`config.mk`:
```
export PLATFORM = asap7
export DESIGN_NAME = uart_tx_core
export DESIGN_NICKNAME = d
export VERILOG_FILES = /design/src/rtl/uart_tx_core.sv
export SDC_FILE = /design/constraint.sdc
export NUM_CORES = 1
export LEC_CHECK = 0
export ABC_AREA = 1
export BUFFER_PORTS_ARGS = -buffer_cell BUFx4_ASAP7_75t_R
export CAP_MARGIN = 5
export CORE_ASPECT_RATIO = 0.9
export CORE_MARGIN = 1.5
export CORE_UTILIZATION = 52
export CORNER = TC
export CTS_BUF_LIST = BUFx4_ASAP7_75t_R
export DETAILED_ROUTE_END_ITERATION = 12
export GPL_TIMING_DRIVEN = 0
export PLACE_DENSITY_LB_ADDON = 0.08
export SYNTH_ARGS = -nofsm -noshare
export SYNTH_HDL_FRONTEND = slang
export SYNTH_SLANG_ARGS = --single-unit
```
`constraint.sdc`:
```
# times in ps, capacitances in fF
create_clock -name Clk -period 470 [get_ports Clk]
set_input_delay 47 -clock Clk [delete_from_list [all_inputs] [get_ports Clk]]
set_output_delay 47 -clock Clk [all_outputs]
set_load 1 [all_outputs]
```
`src/rtl/uart_tx_core.sv`:
```
// uart_tx_core: UART transmitter, one start bit, 5-8 data bits LSB first, one stop bit.
//   Clk      - system clock, rising edge
//   nRst     - synchronous active-low reset
//   TxEn     - transmit request, sampled only while idle
//   TxData   - frame payload, captured on acceptance
//   nBits    - data bits per frame (5..8, anything else means 8), captured on acceptance
//   baudRate - tick divisor, one tick every baudRate clocks; 0 means the request is ignored
//   Tx       - serial line, idles high
//   TxDone   - sticky frame-complete level, cleared by the next accepted request
//   TxBusy   - high while a frame is in progress
module uart_tx_core #(
    parameter int OVS = 16
) (
    input  logic        Clk,
    input  logic        nRst,
    input  logic        TxEn,
    input  logic [7:0]  TxData,
    input  logic [3:0]  nBits,
    input  logic [15:0] baudRate,
    output logic        Tx,
    output logic        TxDone,
    output logic        TxBusy
);
    typedef enum logic [1:0] {IDLE, START, DATA, STOP} state_t;

    state_t      state;
    logic [15:0] divCnt;
    logic [3:0]  tickCnt;
    logic [2:0]  bitIdx;
    logic [7:0]  shData;
    logic [3:0]  shBits;
    logic [15:0] shBaud;
    logic [3:0]  effBits;
    logic        tick;
    logic        bitEnd;

    always_comb begin
        effBits = (nBits >= 4'd5 && nBits <= 4'd8) ? nBits : 4'd8;
        tick    = divCnt == shBaud - 16'd1;
        // A bit ends on the tick that completes the OVS-th tick of the bit.
        bitEnd  = tick && tickCnt == 4'(OVS - 1);
    end

    always_ff @(posedge Clk) begin
        if (!nRst) begin
            state   <= IDLE;
            divCnt  <= '0;
            tickCnt <= '0;
            bitIdx  <= '0;
            shData  <= '0;
            shBits  <= '0;
            shBaud  <= '0;
            Tx      <= 1'b1;
            TxDone  <= 1'b0;
            TxBusy  <= 1'b0;
        end else begin
            // The divider only runs mid-frame; the tick counter wraps 15 -> 0 on its own.
            if (state != IDLE) begin
                divCnt <= tick ? 16'd0 : divCnt + 16'd1;
                if (tick)
                    tickCnt <= tickCnt + 4'd1;
            end
            case (state)
                IDLE: begin
                    Tx     <= 1'b1;
                    TxBusy <= 1'b0;
                    if (TxEn && baudRate != 16'd0) begin
                        shData  <= TxData;
                        shBits  <= effBits;
                        shBaud  <= baudRate;
                        divCnt  <= '0;
                        tickCnt <= '0;
                        bitIdx  <= '0;
                        TxDone  <= 1'b0;
                        TxBusy  <= 1'b1;
                        Tx      <= 1'b0;
                        state   <= START;
                    end
                end
                START: begin
                    if (bitEnd) begin
                        bitIdx <= '0;
                        Tx     <= shData[0];
                        state  <= DATA;
                    end
                end
                DATA: begin
                    if (bitEnd) begin
                        if ({1'b0, bitIdx} == shBits - 4'd1) begin
                            Tx    <= 1'b1;
                            state <= STOP;
                        end else begin
                            bitIdx <= bitIdx + 3'd1;
                            Tx     <= shData[bitIdx + 3'd1];
                        end
                    end
                end
                default: begin
                    if (bitEnd) begin
                        TxDone <= 1'b1;
                        TxBusy <= 1'b0;
                        state  <= IDLE;
                    end
                end
            endcase
        end
    end
endmodule

```
* Word level (Yosys, flattened, before mapping) *
Index checks and enable logic that the tools add are counted.

cells by class
  $add $sub $neg = 5
  magnitude comparators = 3
  eq/ne operators = 10
  multiplexer cells = 33
  bitwise operators = 1
  reductions and logical operators = 15

operator list
  operator                                               count
  two-way mux 16 bit                                     4
  two-way mux 4 bit                                      5
  adder 16 x 1 -> 16 bit, second input constant          1
  == test 16 bit                                         1
  nonzero test 16 bit                                    1
  subtractor 16 x 1 -> 16 bit, second input constant     1
  two-way mux 3 bit                                      4
  two-way mux 2 bit                                      5
  != test 2 bit, second input constant                   5
  AND reduction 5 bit                                    2
  two-way mux 1 bit                                      9
  case mux 3 bit (3 select lines)                        1
  case mux 2 bit (3 select lines)                        1
  AND reduction 3 bit                                    2
  adder 4 x 1 -> 4 bit, second input constant            1
  == test 3 x 4 -> 1 bit                                 1
  == test 4 bit, second input constant                   1
  >= comparator 4 x 3 -> 1 bit, second input constant    1
  less-or-equal comparator 4 bit, second input constant  1
  < comparator 3 x 4 -> 1 bit, second input constant     1
  case mux 1 bit (2 select lines)                        2
  AND reduction 2 bit                                    2
  nonzero test 2 bit                                     2
  subtractor 4 x 1 -> 4 bit, second input constant       1
  other kinds (10)                                       12

storage, ports and cells
  flip-flop bits (word level) = 56
  input bits = 31
  output and inout port bits = 3
  logic and storage cells = 77

* Logic depth before layout (Yosys ltp) *
Gate-level depths: netlist of run 1.

  depth after elaboration = 6
  mapped depth = 14
  mapped depth without buffers = 13

* Least setup slack after synthesis of run 1 *
No wires, ideal clock.

  path kind = flip-flop to flip-flop
  from = register shBaud[6]
  to = register divCnt[5]
  setup time = 19.3 ps
  arrival = 349.2 ps
  path slack = 101.5 ps
  cell stages (with the launch flop) = 13
  buffers on the path = 2
  cell sequence = DFFHQNx1 > NAND2x1 > NOR2x1 > NAND2x1 > NOR3x1 > XOR2x2 > NAND2x1 > NOR3x1 > AND3x1 > BUFx3 > NOR2x2 > BUFx6f > AND3x4

between the ends
  word-level cells in the longest chain between the ends = 6

RTL lines
  item                           RTL line  RTL
  start: declaration             32        logic [15:0] shBaud;
  start signal: assignment       70        shBaud <= baudRate;
  subtractor 16 x 1 -> 16 bit *  39        tick = divCnt == shBaud - 16'd1;
  == test 16 bit *               39
  two-way mux 16 bit *           59        divCnt <= tick ? 16'd0 : divCnt + 16'd1;
  two-way mux 16 bit *           58        if (state != IDLE) begin
  two-way mux 16 bit             67        if (TxEn && baudRate != 16'd0) begin
  two-way mux 16 bit *           63        case (state)
  end signal: assignment         59
  end: declaration               27        logic [15:0] divCnt;

Every way passes the cells marked *; elsewhere a longest branch is shown, timed or not.
A chain may end at the register's enable or synchronous reset.

* Worst setup path in the final report of run 1 *
  from = register shBaud[4]
  to = register divCnt[11]

Same word-level chain as after synthesis.

==> results of run 1 <==
==> worst max-delay path by stage <==
stage,from,end,slack (ps),depth (start not counted)
final,shBaud[4]$_SDFFE_PN0P_,divCnt[11]$_SDFF_PN0_,69,13
after global routing,shBaud[4]$_SDFFE_PN0P_,divCnt[11]$_SDFF_PN0_,52,13
after CTS,shBaud[4]$_SDFFE_PN0P_,divCnt[11]$_SDFF_PN0_,69,13
after detailed placement,shBaud[4]$_SDFFE_PN0P_,divCnt[7]$_SDFF_PN0_,68,13
after global placement,shBaud[6]$_SDFFE_PN0P_,divCnt[7]$_SDFF_PN0_,72,12
after floorplan,shBaud[6]$_SDFFE_PN0P_,divCnt[5]$_SDFF_PN0_,101,12
==> sequential cells by signal, summed over array words and instances (netlist names) <==
register	flops
Tx	1
TxBusy	1
TxDone	1
bitIdx	3
divCnt	16
shBaud	16
shBits	4
shData	8
state	2
tickCnt	4
==> cells by family (layout without fill, tap and decap cells) <==
logic type,after synthesis,count (layout)
buf+inv,90,131
xor+xnor,28,28
compound gates,96,96
flops,56,56
simple gates,166,166
==> placed cells by master (no fill, tap or decap), types with 19 or more instances in the layout <==
cell      count
XOR2x2       21
NOR2x1       51
BUFx4        38
DFFHQNx1     56
AO22x1       25
OAI21x1      19
INVx1        77
NAND2x1      39
AOI21x1      20
==> metal layers <==
| metal | global-route usage [%] | vias up | part of all wire (%) | routed length [um] |
|---|---|---|---|---|
| M1 | - | 1491 | - | - |
| M2 | 18.17 | 1912 | 48 | 461 |
| M3 | 12.13 | 146 | 43 | 414 |
| M4 | 1.761 | 24 | 6.4 | 62 |
| M5 | 1.761 | 0 | 2.9 | 28 |
| M6 | 0 | 0 | 0 | 0 |
| M7 | 0 | - | 0 | 0 |
==> power breakdown <==
part	internal, mW	switching (mW)	leakage, nW	total (mW)
clock network	0.0227	0.0483	0.892	0.0711
registers	0.175	0.0200	12.4	0.195
logic	0.126	0.180	36.7	0.307
total	0.323	0.249	50.0	0.572
==> through the flow <==
| stage | util [%] | instances | worst slack [ps] | total power [mW] | cell area (sq um) |
|---|---|---|---|---|---|
| 4_1_cts | 59.78 | 547 | 68.73 | 0.5753 | 60.40 |
| 2_1_floorplan | - | 436 | 101.5 | 0.4692 | 54.02 |
| 3_5_place_dp | 58.82 | 539 | 68.44 | 0.5081 | 59.43 |
| 5_1_grt | 59.78 | 547 | 52.24 | 0.5965 | 60.40 |
| 3_3_place_gp | 58.82 | 539 | 72.23 | 0.5054 | 59.43 |
| 6_report | 59.78 | 547 | 68.63 | 0.5722 | 60.40 |
==> layout make-up <==
class	instances	area, sq um
fillers	566	40.63
multi-input cells	290	33.13
repair buffers	33	3.368
clock inverters	3	0.4666
well taps	70	2.041
inverters	79	3.499
flip-flops and latches	56	16.33
plain buffers	11	1.064
clock buffers	5	0.5103
==> metrics, run 1 <==
status finished, final reports clean; Most used DFF post-synth DFFHQNx1; clk slew on worst S/H paths 32 ps; Fmax achieved 2.491 GHz; Port Buf Inserts 33; Die Wd 13.74 um; Worst EP required 521 ps; Synth area leaders DFFHQNx1 30%, NOR2x1 8.3%, NAND2x1 6.3%; r2r worst-path depth 13; Final ANT Viol Nets 0; TritonCTS clock tree done; post-synthesis sequential area ratio 30.23%; Vias/cell 6.532; final setup TNS 0 ps; minimum clock period 401.4 ps; share of layout cells above drive strength 1 25.16%; ys async rst share 0%; worst hold path class in2reg; HPWL after DPL 792.4 um; IO Pins 34; slowest CP cell DFFHQNx1; die area 174.1 sq um; CP Launch Type flip-flop; R2R setup slack 69 ps; pins over their slew limit 0; worst-path cell chain NAND2x1 -> NOR2x1 -> NAND3x2 -> NOR2x1 -> XOR2x2 -> NOR2x1 -> INVx1 -> NOR2x1 -> AND3x1 -> BUFx3 -> NOR2x2 -> BUFx6f -> AND3x4; Synth top area share 30.23%; Final setup viols 0; count of different cell masters after synthesis 38; Post-CTS Setup Inserts 0; combinational family with the most area after synthesis simple AND/OR/NAND/NOR gates; #FFs+latches synth 56; CP Class reg2reg; synth-to-layout area growth 11.82%; Mapped Nets 467; Clock Latency Late Sink 62 ps; synthesized instance count 436; chip height 12.67 um; via count 3573; minimum hold slack 8.083 ps; largest area contributor in the netlist DFFHQNx1; compound-cell area share of the yosys netlist 20.86%; crit path max fanout 10; Worst Tran Pin Value 78.29 ps; xor and xnor fraction of the mapped netlist area 8.340%; area share of and/or/nand/nor cells after synthesis 32.12%; CTS buffer count 5; htree depth 2; Hold Fails Final Rpt 0; Tot GR Track Use 6.917%; worst hold stages 2; gr ovfl total 0; Crit path top cell by count NOR2x1; Peak VDD IR 4.053 mV; Netlist Area Pre-Place 54.02 sq um; most frequent cell after synthesis INVx1; Max-slew headroom 75.53%; CP delay by family, top simple AND/OR/NAND/NOR gates; Final #Nets 507; placer's final routability congestion estimate 0.5546; reg2reg end divCnt[11]$_SDFF_PN0_; Post-Syn Area per Cell 0.1239 sq um; Worst Min Path Start TxData[3]; clock sinks 56; vias in the first global route 3299; DR pass1 iterations 3; part of the cycle the worst path needs 85.40%; cell leakage power 50.04 nW; CTS Buffer Depth 2; post-cts repair resize count 0; RSZ-0062 raised after global routing false; synth warn 1; crit path DAT 452 ps; first-pass GRT wire length 1592 um; Hold EP shData[3]$_SDFFE_PN0P_; Worst setup EP type flip-flop; slowest cell delay on critical path 74 ps; drt total wl 966 um; CORE AREA 101.0 sq um; DRC 0; worst r2r src shBaud[4]$_SDFFE_PN0P_; Ant. Diodes 0; Root Driver BUFx4; MaxCap Viol Count 0; routed len/inst 1.766 um; pin count of the biggest net entering global routing 19; Initial Util 53.46%; row count 35; power per cell area 9473 nW/um^2; # hold bufs at CTS 0; CP bufs+invs 3; synth cell count leaders 77 x INVx1, 56 x DFFHQNx1, 51 x NOR2x1; Clock Skew 4.807 ps; synthesized-area fraction occupied by adder cells 0%; DR iter-0 viols 62
Power figures use the tool's default switching activity.
==> run 2, diff against run 1 <==
CORE_ASPECT_RATIO = 2   (was 0.9)
==> metrics, run 2 (synthesis gave the netlist of run 1 again) <==
Worst EP required 519 ps; final setup TNS 0 ps; Pwr Total 574.0 uW; power share of the sequential group 33.9%; synth-to-layout area growth 13.25%; WL M4 53 um; Highest Signal Layer M5; Ant. Diodes 0; Worst Tran Pin Value 79.11 ps; Clock Latency Late Sink 63 ps; htree depth 2; minimum clock period 410.3 ps; Fmax achieved 2.437 GHz; cell leakage power 50.01 nW; clk slew on worst S/H paths 35 ps; drt total wl 1024 um; pins over their slew limit 0; most common cell after layout, fill and taps aside INVx1; Final setup viols 0; power per cell area 9382 nW/um^2; pin count of the biggest net entering global routing 17; die area 177.7 sq um; CP Launch Type flip-flop; DR pass1 iterations 4; CTS Buffer Depth 2; Clock Skew 6.827 ps; Peak VDD IR 2.406 mV; placer's final routability congestion estimate 0.5705; M3 Wirelength 608 um; clock sinks 56; CP bufs+invs 1; CORE AREA 100.8 sq um; Clock Power Share 12.3%; wire length on M2 319 um; Post-CTS Setup Inserts 0; Port Buf Inserts 33; switch share 43.27%; Post-Layout Cell Count 581; Root Driver BUFx4; row count 52; DR iter-0 viols 53; worst-path cell chain AND2x4 -> INVx3 -> NAND2x1 -> NOR2x1 -> AND3x1 -> NAND2x1 -> NOR2x1 -> NAND2x1 -> NOR2x1 -> AND2x2 -> NAND2x1 -> AND3x4; CP delay by family, top simple AND/OR/NAND/NOR gates; slowest cell delay on critical path 80 ps; most frequent cells in the layout 77 x INVx1, 56 x DFFHQNx1, 51 x NOR2x1; Crit path top cell by count NAND2x1; Final ANT Viol Nets 0; crit path DAT 460 ps; Worst setup EP type flip-flop; Die Wd 10.21 um; CP Class reg2reg; status finished, final reports clean; P_sw 248.4 uW; gr ovfl total 0; Hold Fails Final Rpt 0; crit path max fanout 9; MaxCap Viol Count 0; CTS buffer count 5; # hold bufs at CTS 0; HPWL after DPL 868.8 um; Vias/cell 6.189; share of layout cells above drive strength 1 25.16%; Placed Instances 573; slowest CP cell DFFHQNx1; combinational share of power 53.8%; chip height 17.41 um; IO Pins 34; Max-slew headroom 75.28%; routed len/inst 1.762 um; RSZ-0062 raised after global routing false; Internal Power 325.5 uW; Tot GR Track Use 7.407%; Final #Nets 507; post-cts repair resize count 0; first-pass GRT wire length 1657 um; DRC 0; via count 3596; Initial Util 53.57%; part of the cycle the worst path needs 87.29%; TritonCTS clock tree done; vias in the first global route 3613; worst hold path class in2reg; Largest regs divCnt (16), shBaud (16), shData (8)
-- run 2: power by group through the flow --
stage          combinational [mW]  sequential [mW]  clock (mW)
3_3_place_gp                0.306            0.201           0
2_1_floorplan               0.271            0.198           0
6_report                    0.309            0.194      0.0706
3_5_place_dp                0.309            0.201           0
4_1_cts                     0.310            0.195      0.0722
5_1_grt                     0.324            0.196      0.0756
-- run 2: area by class of cell --
| cell class | count | area [sq um] |
|---|---|---|
| timing repair buffer | 33 | 3.368 |
| sequential | 56 | 16.33 |
| buffer | 11 | 1.064 |
| inverter | 79 | 3.499 |
| clock inverter | 2 | 0.1458 |
| tap | 104 | 3.033 |
| multi-input combinational | 290 | 33.13 |
| clock buffer | 6 | 0.6124 |
| fill | 574 | 39.66 |
-- run 2: final timing paths --
kind                         start                endpoint  slack [ps]  cells past startpoint
max          state[1]$_SDFFE_PN0P_   divCnt[11]$_SDFF_PN0_          60                     12
min                      TxData[5]  shData[5]$_SDFFE_PN0P_          10                      2
max reg2reg  state[1]$_SDFFE_PN0P_   divCnt[11]$_SDFF_PN0_          60                     12
min reg2reg    TxBusy$_SDFFE_PN0P_     TxBusy$_SDFFE_PN0P_          50                      1
-- run 2: stage by stage --
step / instance area [sq um] / setup WS (ps) / util [%] / hold WS (ps)
after global placement: 60.42 / 67.12 / 59.92 / 51.13
after global routing: 61.18 / 41.11 / 60.67 / 5.433
after floorplan: 54.02 / 101.5 / - / 49.56
final: 61.18 / 59.74 / 60.67 / 10.08
after detailed placement: 60.42 / 64.90 / 59.92 / 51.78
after CTS: 61.18 / 63.15 / 60.67 / 8.907
-- run 2: per-layer routing --
metal / vias up / track usage, %
M2: 1955 / 12.16
M6: 0 / 0
M5: 0 / 2.738
M4: 31 / 1.661
M1: 1491 / -
M3: 119 / 18.50
M7: - / 0
==> run 3, diff against run 2 <==
clock period = 380 ps   (was 470 ps; I/O delays follow)
==> metrics, run 3 (synthesis gave the netlist of run 1 again) <==
Internal Power 443.3 uW; IO Pins 34; routed len/inst 1.701 um; RSZ-0062 raised after global routing true; most frequent cells in the layout 77 x INVx1, 54 x DFFHQNx1, 47 x NOR2x1; row count 52; DR iter-0 viols 63; slowest cell delay on critical path 58 ps; DRC 0; pin count of the biggest net entering global routing 17; P_sw 325.3 uW; Worst setup EP type flip-flop; drt total wl 1077 um; clock sinks 56; vias in the first global route 3684; Max-slew headroom 75.51%; switch share 42.32%; Clock Skew 7.639 ps; power share of the sequential group 31.1%; Crit path top cell by count BUFx6f; cell leakage power 57.35 nW; chip height 17.41 um; Vias/cell 6.070; CP delay by family, top simple AND/OR/NAND/NOR gates; placed cell area 60.42 sq um; TritonCTS clock tree done; minimum clock period 371.9 ps; Clock Power Share 11.4%; Final ANT Viol Nets 0; Peak VDD IR 3.361 mV; most common cell after layout, fill and taps aside INVx1; HPWL after DPL 868.8 um; CP Class reg2reg; Fmax achieved 2.689 GHz; Initial Util 53.57%; crit path DAT 431 ps; launch point of the critical path shBaud[1]$_SDFFE_PN0P_; CTS buffer count 5; Worst Min Path Start nRst; crit path max fanout 5; worst-path cell chain BUFx6f -> NAND2x2 -> NOR2x2 -> NAND2x2 -> NOR3x1 -> XOR2x2 -> NAND2x1 -> NOR3x1 -> AND3x1 -> BUFx6f -> NOR2x2 -> BUFx6f -> AND3x4; Tot GR Track Use 7.550%; Die Wd 10.21 um; Port Buf Inserts 33; first-pass GRT wire length 1690 um; Worst EP required 439 ps; part of the cycle the worst path needs 97.86%; CP bufs+invs 3; worst r2r src shBaud[1]$_SDFFE_PN0P_; Final #Nets 559; r2r worst-path depth 13; synth-to-layout area growth 22.29%; clk slew on worst S/H paths 34 ps; post-route cell area 66.06 sq um; final core occ 65.51%; MaxCap Viol Count 0; R2R setup slack 8 ps; gr ovfl total 0; reg2reg end divCnt[7]$_SDFF_PN0_; DR pass1 iterations 3; Largest regs divCnt (16), shBaud (16), shData (8); Clock Latency Late Sink 63 ps; CP Launch Type flip-flop; power per cell area 11640 nW/um^2; Hold Fails Final Rpt 0; CTS Buffer Depth 2; via count 3842; CORE AREA 100.8 sq um; combinational share of power 57.5%; share of layout cells above drive strength 1 34.22%; die area 177.7 sq um; status finished, final reports clean; Root Driver BUFx4; Final setup viols 0; placer's final routability congestion estimate 0.5705; pins over their slew limit 0; Worst Tran Pin Value 78.38 ps; htree depth 2; Hold EP divCnt[0]$_SDFF_PN0_; worst hold stages 2; Ant. Diodes 0; slowest CP cell DFFHQNx1; worst hold path class in2reg
==> run 3: cell types whose count changed in the layout (fill, tap and decap cells not counted) <==
cell,delta
BUFx2,+18
BUFx3,+32
BUFx6f,+2
DFFHQNx1,-2
DFFHQNx2,+2
INVx2,-1
INVx5,+1
NAND2x1,-3
NAND2x2,+3
NOR2x1,-4
NOR2x2,+4
==> run 3: timing repair <==
| action | in CTS | in global routing |
|---|---|---|
| pin swaps | 5 | 18 |
| hold endpoints to repair | 1 | 17 |
| hold buffers | 1 | 17 |
| setup buffers | 16 | 17 |
| endpoints found under the setup margin | 14 | 18 |
| gates resized for setup | 6 | 10 |
| gates cloned | 1 | 0 |
==> run 3: worst max path at each step <==
stage | depth (start not counted) | end
after floorplan | 12 | divCnt[5]$_SDFF_PN0_
after global placement | 12 | divCnt[11]$_SDFF_PN0_
after detailed placement | 12 | divCnt[11]$_SDFF_PN0_
after CTS | 13 | divCnt[11]$_SDFF_PN0_
after global routing | 13 | divCnt[5]$_SDFF_PN0_
final | 13 | divCnt[7]$_SDFF_PN0_
==> run 3: per-stage QoR <==
step	TNS, ps	total power, mW	hold slack [ps]	cells	setup WS, ps
2_1_floorplan	0	0.5803	40.56	436	11.49
3_3_place_gp	-208.0	0.6271	51.13	573	-22.88
3_5_place_dp	-244.3	0.6312	51.78	573	-25.10
4_1_cts	0	0.7372	0.01400	599	0.3350
5_1_grt	-33.30	0.7959	0.2879	633	-6.037
6_report	0	0.7686	1.791	633	8.142
==> run 3: layout make-up <==
| cell class | instances | area, sq um |
|---|---|---|
| repair buffers | 85 | 7.713 |
| clock buffers | 6 | 0.6124 |
| multi-input cells | 290 | 33.53 |
| flip-flops and latches | 56 | 16.36 |
| well taps | 104 | 3.033 |
| fillers | 556 | 34.77 |
| plain buffers | 11 | 1.123 |
| inverters | 79 | 3.543 |
| clock inverters | 2 | 0.1458 |
==> run 3: power groups by stage <==
stage	clock, mW	sequential (mW)	combinational (mW)
final	0.0879	0.239	0.442
after global routing	0.0932	0.241	0.462
after CTS	0.0893	0.239	0.409
after detailed placement	0	0.249	0.382
after global placement	0	0.248	0.379
after floorplan	0	0.245	0.335
==> run 3: layer usage <==
| layer | routed length (um) | global-route usage [%] | vias to the layer above |
|---|---|---|---|
| M1 | - | - | 1595 |
| M2 | 333 | 12.35 | 2090 |
| M3 | 650 | 19.05 | 126 |
| M4 | 52 | 1.568 | 31 |
| M5 | 40 | 2.692 | 0 |
| M6 | 0 | 0 | 0 |
| M7 | 0 | 0 | - |
